--- config.mk ---
export PLATFORM = asap7
export DESIGN_NAME = cache_mem_arbiter
export DESIGN_NICKNAME = d
export VERILOG_FILES = /design/src/rtl/cache_mem_arbiter_pkg.sv /design/src/rtl/cache_mem_arbiter_rr_arbiter2.sv /design/src/rtl/cache_mem_arbiter.sv
export SDC_FILE = /design/constraint.sdc
export NUM_CORES = 1
export LEC_CHECK = 0
export BUFFER_PORTS_ARGS = -buffer_cell BUFx2_ASAP7_75t_R
export CORE_AREA = 1 1 24.5 24.7
export CORNER = BC
export DETAILED_ROUTE_END_ITERATION = 16
export DIE_AREA = 0 0 25.5 25.7
export GPL_ROUTABILITY_DRIVEN = 0
export HOLD_SLACK_MARGIN = 6.0
export PLACE_DENSITY = 0.5
export SYNTH_ARGS = -nofsm -noshare
export SYNTH_HDL_FRONTEND = slang
export SYNTH_HIERARCHICAL = 1
export SYNTH_MINIMUM_KEEP_SIZE = 0
export SYNTH_SLANG_ARGS = --single-unit
--- constraint.sdc ---
# times in ps, capacitances in fF
create_clock -name clk -period 263 [get_ports clk]
set_input_delay 13.15 -clock clk [delete_from_list [all_inputs] [get_ports clk]]
set_output_delay 13.15 -clock clk [all_outputs]
set_load 0.5 [all_outputs]
--- src/rtl/cache_mem_arbiter_pkg.sv ---
// Shared types for the cache/memory arbiter: FSM states, owner encoding and
// the beat-counter width helper.
package cache_mem_arbiter_pkg;

    typedef enum logic [1:0] {
        IDLE  = 2'd0,
        CMD   = 2'd1,
        WDATA = 2'd2,
        RDATA = 2'd3
    } state_t;

    typedef enum logic {
        OWN_IC = 1'b0,
        OWN_DC = 1'b1
    } owner_t;

    // A single-beat line still gets a 1-bit counter so the datapath stays uniform.
    function automatic int cntWidth(input int beats);
        return (beats > 1) ? $clog2(beats) : 1;
    endfunction

endpackage

--- src/rtl/cache_mem_arbiter_rr_arbiter2.sv ---
// Two-way round-robin arbiter. On a tie the requester that did not win last
// time is chosen; the winner is remembered only when advance is asserted.
import cache_mem_arbiter_pkg::*;

module rr_arbiter2 (
    input  logic       clk,
    input  logic       rst,
    input  logic [1:0] req,
    input  logic       advance,
    output logic [1:0] grant
);

    logic last;

    always_comb begin
        grant    = 2'b00;
        grant[0] = req[0] & (~req[1] | last);
        grant[1] = req[1] & (~req[0] | ~last);
    end

    always_ff @(posedge clk) begin
        if (rst)
            last <= 1'b0;
        else if (advance && (grant != 2'b00))
            last <= grant[1];
    end

endmodule

--- src/rtl/cache_mem_arbiter.sv ---
// Shares one memory channel between icache refills and dcache refills/writebacks;
// one line transaction in flight, read beats steered to the owning cache.
import cache_mem_arbiter_pkg::*;

module cache_mem_arbiter #(
    parameter int ADDR_W = 28,
    parameter int DATA_W = 128,
    parameter int BEATS  = 4
) (
    input  logic              clk,
    input  logic              rst,
    input  logic              ic_req_valid,
    input  logic [ADDR_W-1:0] ic_req_addr,
    output logic              ic_req_ready,
    output logic [DATA_W-1:0] ic_rdata,
    output logic              ic_rdata_valid,
    input  logic              dc_req_valid,
    input  logic              dc_req_we,
    input  logic [ADDR_W-1:0] dc_req_addr,
    output logic              dc_req_ready,
    input  logic [DATA_W-1:0] dc_wdata,
    input  logic              dc_wdata_valid,
    output logic              dc_wdata_ready,
    output logic [DATA_W-1:0] dc_rdata,
    output logic              dc_rdata_valid,
    output logic              mem_cmd_valid,
    input  logic              mem_cmd_ready,
    output logic              mem_cmd_we,
    output logic [ADDR_W-1:0] mem_cmd_addr,
    output logic [DATA_W-1:0] mem_wdata,
    output logic              mem_wdata_valid,
    input  logic              mem_wdata_ready,
    input  logic [DATA_W-1:0] mem_rdata,
    input  logic              mem_rdata_valid,
    output logic              busy,
    output logic              err
);

    localparam int CNT_W = cntWidth(BEATS);
    localparam logic [CNT_W-1:0] LAST_BEAT = CNT_W'(BEATS - 1);

    state_t            state;
    owner_t            owner;
    logic [CNT_W-1:0]  beatCnt;
    logic [1:0]        grant;
    logic              inIdle;
    logic              wrBeat;
    logic              rdBeat;

    // Requests are only visible to the arbiter while idle and out of reset.
    assign inIdle = (state == IDLE) && !rst;

    rr_arbiter2 uArb (
        .clk     (clk),
        .rst     (rst),
        .req     ({dc_req_valid, ic_req_valid} & {2{inIdle}}),
        .advance (inIdle),
        .grant   (grant)
    );

    assign ic_req_ready    = grant[0];
    assign dc_req_ready    = grant[1];
    assign mem_cmd_valid   = (state == CMD);
    assign busy            = (state != IDLE);

    assign mem_wdata       = dc_wdata;
    assign mem_wdata_valid = (state == WDATA) && dc_wdata_valid;
    assign dc_wdata_ready  = (state == WDATA) && mem_wdata_ready;
    assign wrBeat          = (state == WDATA) && dc_wdata_valid && mem_wdata_ready;

    assign ic_rdata        = mem_rdata;
    assign dc_rdata        = mem_rdata;
    assign rdBeat          = (state == RDATA) && mem_rdata_valid;
    assign ic_rdata_valid  = rdBeat && (owner == OWN_IC);
    assign dc_rdata_valid  = rdBeat && (owner == OWN_DC);

    always_ff @(posedge clk) begin
        if (rst) begin
            state        <= IDLE;
            owner        <= OWN_IC;
            beatCnt      <= '0;
            mem_cmd_addr <= '0;
            mem_cmd_we   <= 1'b0;
            err          <= 1'b0;
        end else begin
            // Read data with no read in progress has nowhere to go.
            if (mem_rdata_valid && (state != RDATA))
                err <= 1'b1;
            case (state)
                IDLE: begin
                    if (grant != 2'b00) begin
                        mem_cmd_addr <= grant[1] ? dc_req_addr : ic_req_addr;
                        mem_cmd_we   <= grant[1] & dc_req_we;
                        owner        <= grant[1] ? OWN_DC : OWN_IC;
                        beatCnt      <= '0;
                        state        <= CMD;
                    end
                end
                CMD: begin
                    beatCnt <= '0;
                    if (mem_cmd_ready)
                        state <= mem_cmd_we ? WDATA : RDATA;
                end
                WDATA, RDATA: begin
                    if (wrBeat || rdBeat) begin
                        if (beatCnt == LAST_BEAT) begin
                            beatCnt <= '0;
                            state   <= IDLE;
                        end else begin
                            beatCnt <= beatCnt + CNT_W'(1);
                        end
                    end
                end
                default: state <= IDLE;
            endcase
        end
    end

endmodule

==> impl_metrics.ini, run 1 <==
[die]
die_y_um = 25.7
die_area_sq_um = 655
fp-row-count = 87
io_pins = 743
initial_core_util_pct = 10.6
die_w_um = 25.5
core_sq_um = 551

[grt]
overflow = 0
grt_usage_pct = 3.33
grt_start_max_net_pins = 38
grt_pass1_wl_mm = 2.44
grt_pass1_vias = 3633

[clock_network]
cts_resized = 0
cts_tree = done
postCtsSetupBuffers = 0
root_buffer = BUFx8
worstSkewPairLatency_ps = 40
clock_path_buffers = 2
cts_max_level = 2
cts_buffers = 5
clkTransAtPathRegs_ps = 13
cts.sinks = 36

[synthesis]
yosysTopAreaCell = BUFx2
syn_inst = 635
ys_top_cells_by_count = 397 x BUFx2, 68 x INVx1, 36 x DFFHQNx1
synth_most_common_cell = BUFx2
syn-mean-instance-area_sq_um = 0.0918
synth.top_cell.area_share_pct = 49.7
ys_seq_elements = 36
synth_cell_types = 28
async_reset_ff_share_pct = 0
synthTopCellsByArea = BUFx2 50%, DFFHQNx1 18%, AOI211x1 8.4%, OA211x2 5.8%, INVx1 5.1%
synth_seq_area_share_pct = 18.0
synth_top_flop_cell = DFFHQNx1
synth-warning-count = 33
synth.net_count = 956
netlist_area_sq_um = 58.3

[cells_and_area]
drive_gt1_share_pct = 53.6
fill_cells = 2077
final_util_pct = 8.73
final_cell_count_no_fill = 588
multiInputGateArea_sq_um = 15.3
stdcell_area_sq_um = 48.1
seqCellArea_sq_um = 10.5
syn_to_final_growth_pct = -17.5
nets = 734
insertedDiodeCount = 0

[critical_path]
critPathBufInv = 2
cpPeakStageDelay_ps = 41
path_class = flip-flop to flip-flop
cp-start-kind = flip-flop
slowest_stage = DFFHQNx1
crit_fanout = 37
critical_path_required_ps = 290
arrival_ps = 277
end_kind = flip-flop
timing.critical_path.cells = AND2x4, AND3x1, INVx1, OA21x2, BUFx6f, OA211x2, AOI211x1
cp_top_family = compound AO/OA/AOI/OAI gates

[sta]
worstMarginPinSlew_ps = 141
post-route-min-period_ps = 250
fin_ws_ps = 13.0
fmax_mhz = 4000
final_max_slew_viol_count = 0
rsz0062_at_grt = false
setup_viol = 0
fin_skew_ps = 2.00
final.setup.tns_ps = 0
slew_headroom_pct = 55.9
hold_ws_ps = 10.4
fin_crit_sh_pct = 95.1
final_hold_viol_count = 0

[route]
vias = 3714
via_per_inst = 6.32
ant_nets = 0
routed_wl_mm = 1.98
firstDrtPassIters = 3
drc = 0
first_iter_violations = 52
post_drt_wl_per_cell_um = 3.37

[run_status]
status = completed

[pwr]
power_mw = 1.06
ir_drop_uv = 4480
total_leakage_power_nw = 25.8
power.density_nw_per_um2 = 22000

[placement]
place_hpwl_mm = 1.46
place_area_sq_um = 41.9
io_buffers = 102
placedCellCount = 516
place_ws_ps = 15.3

[worst_hold_path]
hp-class = input port to flip-flop

[job]
drv_cap = 0
[logic make-up after synthesis]
logic type | Yosys count | share of synthesized area [%]
buffers and inverters | 471 | 56.0
AOI/OAI and AO/OA | 75 | 17.7
and+or+nand+nor | 53 | 8.36
DFF | 36 | 18.0
[registers in the layout, summed over array words and instances, names as in the netlist]
register      cells
mem_cmd_addr     28
beatCnt           2
state             2
err               1
mem_cmd_we        1
owner             1
uArb/last         1
[path summary, 6_finish.rpt]
path	startpoint	to	slack, ps	depth (start not counted)
min	mem_cmd_ready	state[1]$_SDFFE_PP0P_	10	4
max	state[0]$_SDFFE_PP0P_	mem_cmd_addr[10]$_SDFFE_PP0P_	13	7
min reg2reg	mem_cmd_addr[7]$_SDFFE_PP0P_	mem_cmd_addr[7]$_SDFFE_PP0P_	40	1
max reg2reg	state[0]$_SDFFE_PP0P_	mem_cmd_addr[10]$_SDFFE_PP0P_	13	7
[metal layers]
metal / GRT usage (%) / wire length (um) / up-vias
M7: 0.600 / 39 / -
M6: 2.17 / 112 / 22
M5: 3.79 / 401 / 229
M4: 3.54 / 396 / 590
M3: 3.89 / 532 / 247
M2: 4.45 / 500 / 1477
M1: - / - / 1149
[worst reg2reg max path: cells and delay by family, from the launching register on]
family / cells / stage delay [ps]
buf+inv: 2 / 34
simple gates: 2 / 48
flops: 1 / 41
compound gates: 3 / 114
[power by group]
group	switching [mW]	internal [mW]	total [mW]	leakage, nW
Sequential	0.0428	0.315	0.358	5.85
Clock	0.0967	0.151	0.248	1.35
Combinational	0.222	0.229	0.451	18.6
Total	0.361	0.696	1.06	25.8
[layout by cell type (no fill, tap or decap), types with 2 or more instances in the layout]
cell and count:
OAI21x1 2, DFFHQNx1 36, BUFx8 5, BUFx2 166, BUFx3 6, OA21x2 5
INVx1 68, AND2x2 4, OA211x2 29, AOI211x1 28, OR3x1 2, NAND2x1 29
NOR2x1 4, AO21x1 5, AOI21x1 4, AND3x1 6
[timing repair]
action                                 4_1_cts  5_1_grt
hold buffers                                63        0
setup endpoints to repair                    0       17
endpoints found under the hold margin       33        0
[final cells by class]
class	count	share of cell area [%]
tap	174	10.6
multi-input combinational	129	31.7
clock buffer	8	3.12
inverter	69	6.34
timing repair buffer	172	26.4
sequential	36	21.8
Power figures use the tool's default switching activity.
==> run 2: changes to the inputs <==
--- a/config.mk
+++ b/config.mk
@@ -5,11 +5,12 @@
 export SDC_FILE = /design/constraint.sdc
 export NUM_CORES = 1
 export LEC_CHECK = 0
+export ABC_AREA = 1
 export BUFFER_PORTS_ARGS = -buffer_cell BUFx2_ASAP7_75t_R
-export CORE_AREA = 1 1 24.5 24.7
+export CORE_AREA = 1 1 24.4 24.6
 export CORNER = BC
 export DETAILED_ROUTE_END_ITERATION = 16
-export DIE_AREA = 0 0 25.5 25.7
+export DIE_AREA = 0 0 25.4 25.6
 export GPL_ROUTABILITY_DRIVEN = 0
 export HOLD_SLACK_MARGIN = 6.0
 export PLACE_DENSITY = 0.5
==> impl_metrics.ini, run 2 <==
[sta]
final_max_slew_viol_count = 0
post-route-min-period_ps = 230
fin_skew_ps = 2.10
fin_crit_sh_pct = 87.3
slew_headroom_pct = 78.1
fmax_mhz = 4350
rsz0062_at_grt = false
final_hold_viol_count = 0
setup_viol = 0
worstMarginPinSlew_ps = 70.0
hold_ws_ps = 11.5
final.setup.tns_ps = 0

[clock_network]
root_buffer = BUFx8
clkTransAtPathRegs_ps = 14
clock_path_buffers = 2
cts.sinks = 36
worstSkewPairLatency_ps = 39
cts_tree = done
cts_buffers = 5
cts_max_level = 2

[die]
die_area_sq_um = 650
die_y_um = 25.6
fp-row-count = 87
io_pins = 743
core_sq_um = 548
die_w_um = 25.4
initial_core_util_pct = 10.6

[synthesis]
syn-mean-instance-area_sq_um = 0.0905
synth.net_count = 962
synth_seq_area_share_pct = 18.1
syn_inst = 641
ys_seq_elements = 36
synth_most_common_cell = BUFx2
synth.top_cell.area_share_pct = 49.5
netlist_area_sq_um = 58.0
synthTopCellsByArea = BUFx2 49%, DFFHQNx1 18%, OA21x2 11%, AND2x2 4.7%, AO21x1 4.4%
synth_top_flop_cell = DFFHQNx1
ys_top_cells_by_count = 394 x BUFx2, 63 x OA21x2, 42 x INVx1
async_reset_ff_share_pct = 0
synth_cell_types = 24
synth-warning-count = 33
yosysTopAreaCell = BUFx2

[pwr]
power.density_nw_per_um2 = 23900
total_leakage_power_nw = 27.0
ir_drop_uv = 2930

[cells_and_area]
nets = 714
insertedDiodeCount = 0
fill_cells = 2008
syn_to_final_growth_pct = -21.6
layout_commonest_cell = BUFx2
top_register = mem_cmd_addr
top_regs = mem_cmd_addr x28, beatCnt x2, state x2
multiInputGateArea_sq_um = 15.7
drive_gt1_share_pct = 65.0
seqCellArea_sq_um = 10.5
largest_register_ffs = 28
layout_common_cells = 135 x BUFx2, 63 x OA21x2, 42 x INVx1

[placement]
place_hpwl_mm = 1.53
io_buffers = 102

[route]
ant_nets = 0
m4_length_um = 334
wl_m3_um = 565
vias = 3555
firstDrtPassIters = 4
wl_m2_um = 432
post_drt_wl_per_cell_um = 3.39
via_per_inst = 6.26
drc = 0
routed_wl_mm = 1.93
first_iter_violations = 32

[critical_path]
critical_path_required_ps = 295
slowest_stage = DFFHQNx1
cp_top_family = simple AND/OR/NAND/NOR gates
timing.critical_path.cells = AND2x4, AND3x1, NAND2x2, AND2x2, BUFx6f, INVx1, BUFx3, AO21x1, OA21x2
arrival_ps = 262
critPathBufInv = 3
end_kind = flip-flop
path_class = flip-flop to flip-flop
cp-start-kind = flip-flop
cpPeakStageDelay_ps = 41
crit_fanout = 32

[grt]
grt_start_max_net_pins = 33
overflow = 0
grt_usage_pct = 3.37
grt_pass1_wl_mm = 2.42
grt_pass1_vias = 3423

[run_status]
status = completed

[worst_hold_path]
hp-class = input port to flip-flop

[job]
drv_cap = 0
## run 2: cell types whose count changed in the layout (fill, tap and decap cells not counted), sizes merged, moves of 21 or more
cell	change
AOI211	-27
AND2	+27
NAND2	-26
OA21	+58
BUF	-28
INV	-21
OA211	-29
AO21	+24
## run 2: area by class of cell
class                      instances  area share (%)
sequential                        36            23.1
multi-input combinational        158            34.6
timing repair buffer             145            23.8
tap                              174            11.2
clock buffer                       7            2.44
clock inverter                     1           0.160
inverter                          47            4.78
## run 2: worst register-to-register path: stages, from the launching register on
cell and delay, ps:
DFFHQNx1 41, AND2x4 20, AND3x1 25, NAND2x2 9, AND2x2 18, BUFx6f 22, INVx1 19, BUFx3 29
AO21x1 24, OA21x2 15
## run 2: what timing repair did
action | in CTS | in global routing
hold buffers | 33 | 0
endpoints found under the setup margin | 0 | 0
setup buffers | 0 | 0
endpoints found under the hold margin | 33 | 0
gates resized for setup | 0 | 0
## run 2: stage by stage
step                      utilization (%)  total power, mW  setup WS [ps]  area, sq um  instances
after detailed placement             7.65            0.900           27.7         41.9        527
after floorplan                         -            0.879           39.8         58.0        641
final                                8.30             1.09           33.3         45.5        568
after global placement               7.65            0.898           29.6         41.9        527
after global routing                 8.30             1.14           22.3         45.5        568
after CTS                            8.30             1.11           31.6         45.5        568
## run 2: worst paths after layout
path	startpoint	endpoint	slack, ps	cells past startpoint
worst max register to register	state[0]$_SDFFE_PP0P_	mem_cmd_addr[14]$_SDFFE_PP0P_	33	9
worst min register to register	beatCnt[1]$_SDFFE_PP0P_	beatCnt[1]$_SDFFE_PP0P_	36	1
worst max-delay path	state[0]$_SDFFE_PP0P_	mem_cmd_addr[14]$_SDFFE_PP0P_	33	9
worst min-delay path	dc_req_addr[24]	mem_cmd_addr[24]$_SDFFE_PP0P_	11	4
## run 2: kinds of logic after synthesis
group                  synth area share [%]
AO/OA/AOI/OAI                          18.2
buffers and inverters                  54.8
flip-flops                             18.1
AND/OR/NAND/NOR                        8.94
## run 2: where the power goes
group          switching (mW)  internal [mW]  total (mW)  leakage [nW]
registers              0.0211          0.321       0.342          5.84
logic                   0.271          0.279       0.551          20.2
clock network          0.0898          0.106       0.196         0.984
## run 2: routing by layer
| layer | vias up | GRT usage (%) | share of wire, % |
|---|---|---|---|
| M7 | - | 0.312 | 0.88 |
| M6 | 20 | 2.76 | 7.6 |
| M5 | 228 | 4.22 | 22 |
| M4 | 579 | 2.81 | 17 |
| M3 | 242 | 4.45 | 29 |
| M2 | 1387 | 4.15 | 22 |
| M1 | 1099 | - | - |
==> run 3: changes to the inputs <==
--- a/config.mk
+++ b/config.mk
@@ -5,15 +5,15 @@
 export SDC_FILE = /design/constraint.sdc
 export NUM_CORES = 1
 export LEC_CHECK = 0
-export ABC_AREA = 1
 export BUFFER_PORTS_ARGS = -buffer_cell BUFx2_ASAP7_75t_R
-export CORE_AREA = 1 1 24.4 24.6
+export CORE_AREA = 1 1 24.5 24.7
 export CORNER = BC
 export DETAILED_ROUTE_END_ITERATION = 16
-export DIE_AREA = 0 0 25.4 25.6
+export DIE_AREA = 0 0 25.5 25.7
 export GPL_ROUTABILITY_DRIVEN = 0
 export HOLD_SLACK_MARGIN = 6.0
-export PLACE_DENSITY = 0.5
+export PLACE_DENSITY = 0.49
+export SLEW_MARGIN = 10
 export SYNTH_ARGS = -nofsm -noshare
 export SYNTH_HDL_FRONTEND = slang
 export SYNTH_HIERARCHICAL = 1
==> impl_metrics.ini, run 3 (synthesis gave the netlist of run 1 again) <==
[run_status]
status = completed

[die]
core_sq_um = 551
fp-row-count = 87
die_w_um = 25.5
die_area_sq_um = 655
die_y_um = 25.7
initial_core_util_pct = 10.6
io_pins = 743

[clock_network]
cts_max_level = 2
cts.sinks = 36
worstSkewPairLatency_ps = 40
clock_path_buffers = 2
root_buffer = BUFx8
cts_tree = done
clkTransAtPathRegs_ps = 15
cts_buffers = 5

[placement]
place_hpwl_mm = 1.54
place_area_sq_um = 42.2
io_buffers = 102
place_ws_ps = 20.6

[sta]
setup_viol = 0
worstMarginPinSlew_ps = 150
fin_skew_ps = 1.87
slew_headroom_pct = 53.2
fin_crit_sh_pct = 94.6
rsz0062_at_grt = false
fmax_mhz = 4020
final.setup.tns_ps = 0
fin_ws_ps = 14.2
final_hold_viol_count = 0
final_max_slew_viol_count = 0
post-route-min-period_ps = 249

[cells_and_area]
drive_gt1_share_pct = 54.2
stdcell_area_sq_um = 48.5
layout_common_cells = 165 x BUFx2, 68 x INVx1, 36 x DFFHQNx1
largest_register_ffs = 28
insertedDiodeCount = 0
layout_commonest_cell = BUFx2
nets = 739
top_register = mem_cmd_addr
fill_cells = 2069
top_regs = mem_cmd_addr x28, beatCnt x2, state x2
syn_to_final_growth_pct = -16.8

[grt]
grt_pass1_vias = 3669
grt_usage_pct = 3.41
grt_start_max_net_pins = 36
overflow = 0
grt_pass1_wl_mm = 2.49

[critical_path]
crit_fanout = 20
cp-start-kind = flip-flop
critical_path_required_ps = 290
timing.critical_path.cells = AND2x4, AND3x1, INVx1, OA21x2, BUFx4f, BUFx6f, OA211x2, BUFx2, AOI211x1
slowest_stage = DFFHQNx1
r2r_start = state[0]$_SDFFE_PP0P_
arrival_ps = 275
path_class = flip-flop to flip-flop
end_kind = flip-flop
cpPeakStageDelay_ps = 42
worstSetupStartpoint = state[0]$_SDFFE_PP0P_

[route]
drc = 0
m4_length_um = 389
vias = 3770
ant_nets = 0
post_drt_wl_per_cell_um = 3.44
routed_wl_mm = 2.04
first_iter_violations = 115
firstDrtPassIters = 3
dr.max_layer_used = M7
wl_m2_um = 499
via_per_inst = 6.36
wl_m3_um = 555

[pwr]
total_leakage_power_nw = 26.4
ir_drop_uv = 3380
power.density_nw_per_um2 = 22000

[worst_hold_path]
hp-class = input port to flip-flop
hp-start = mem_cmd_ready

[job]
drv_cap = 0
[run 3: worst paths after layout]
check                                                      to  slack (ps)  cells after the start
worst max-delay path            mem_cmd_addr[20]$_SDFFE_PP0P_          14                      9
worst max register to register  mem_cmd_addr[20]$_SDFFE_PP0P_          14                      9
worst min register to register  mem_cmd_addr[24]$_SDFFE_PP0P_          41                      1
worst min-delay path                    state[1]$_SDFFE_PP0P_          11                      4
[run 3: power breakdown]
group	switching [mW]	internal (mW)	total (mW)	leakage, nW
Clock	0.0984	0.140	0.239	1.30
Combinational	0.223	0.244	0.467	19.2
Sequential	0.0432	0.316	0.359	5.85
Total	0.365	0.700	1.06	26.4
[run 3: repair_timing]
action	in CTS	in global routing
hold buffers	63	0
endpoints found under the setup margin	0	12
gates resized for setup	0	1
setup buffers	0	2
hold endpoints to repair	33	0
[run 3: layout make-up]
type,count,area [sq um],share of cell area (%)
Tap cell,174,5.07,10.5
Sequential cell,36,10.5,21.6
Inverter,69,3.05,6.28
Multi-Input combinational cell,129,15.3,31.5
Clock inverter,1,0.102,0.210
Clock buffer,7,1.34,2.77
Timing Repair Buffer,177,13.2,27.1
[run 3: per-stage QoR]
stage,utilization [%],power (mW),hold WS [ps],instances
after floorplan,-,0.768,17.5,635
after global placement,7.66,0.784,26.3,519
after detailed placement,7.66,0.784,26.3,519
after CTS,8.75,1.08,6.25,590
after global routing,8.81,1.12,7.42,593
final,8.81,1.06,10.5,593
[run 3: metal layers]
layer	track usage, %	up-vias
M7	1.03	-
M6	2.27	26
M5	3.83	226
M4	3.40	607
M3	4.01	248
M2	4.47	1504
M1	-	1159
[run 3: critical path, delay by kind of cell (launching register included)]
family                 cells  cell delay (ps)
AND/OR/NAND/NOR            2               47
AO/OA/AOI/OAI              3               64
buffers and inverters      4               64
flip-flops                 1               42
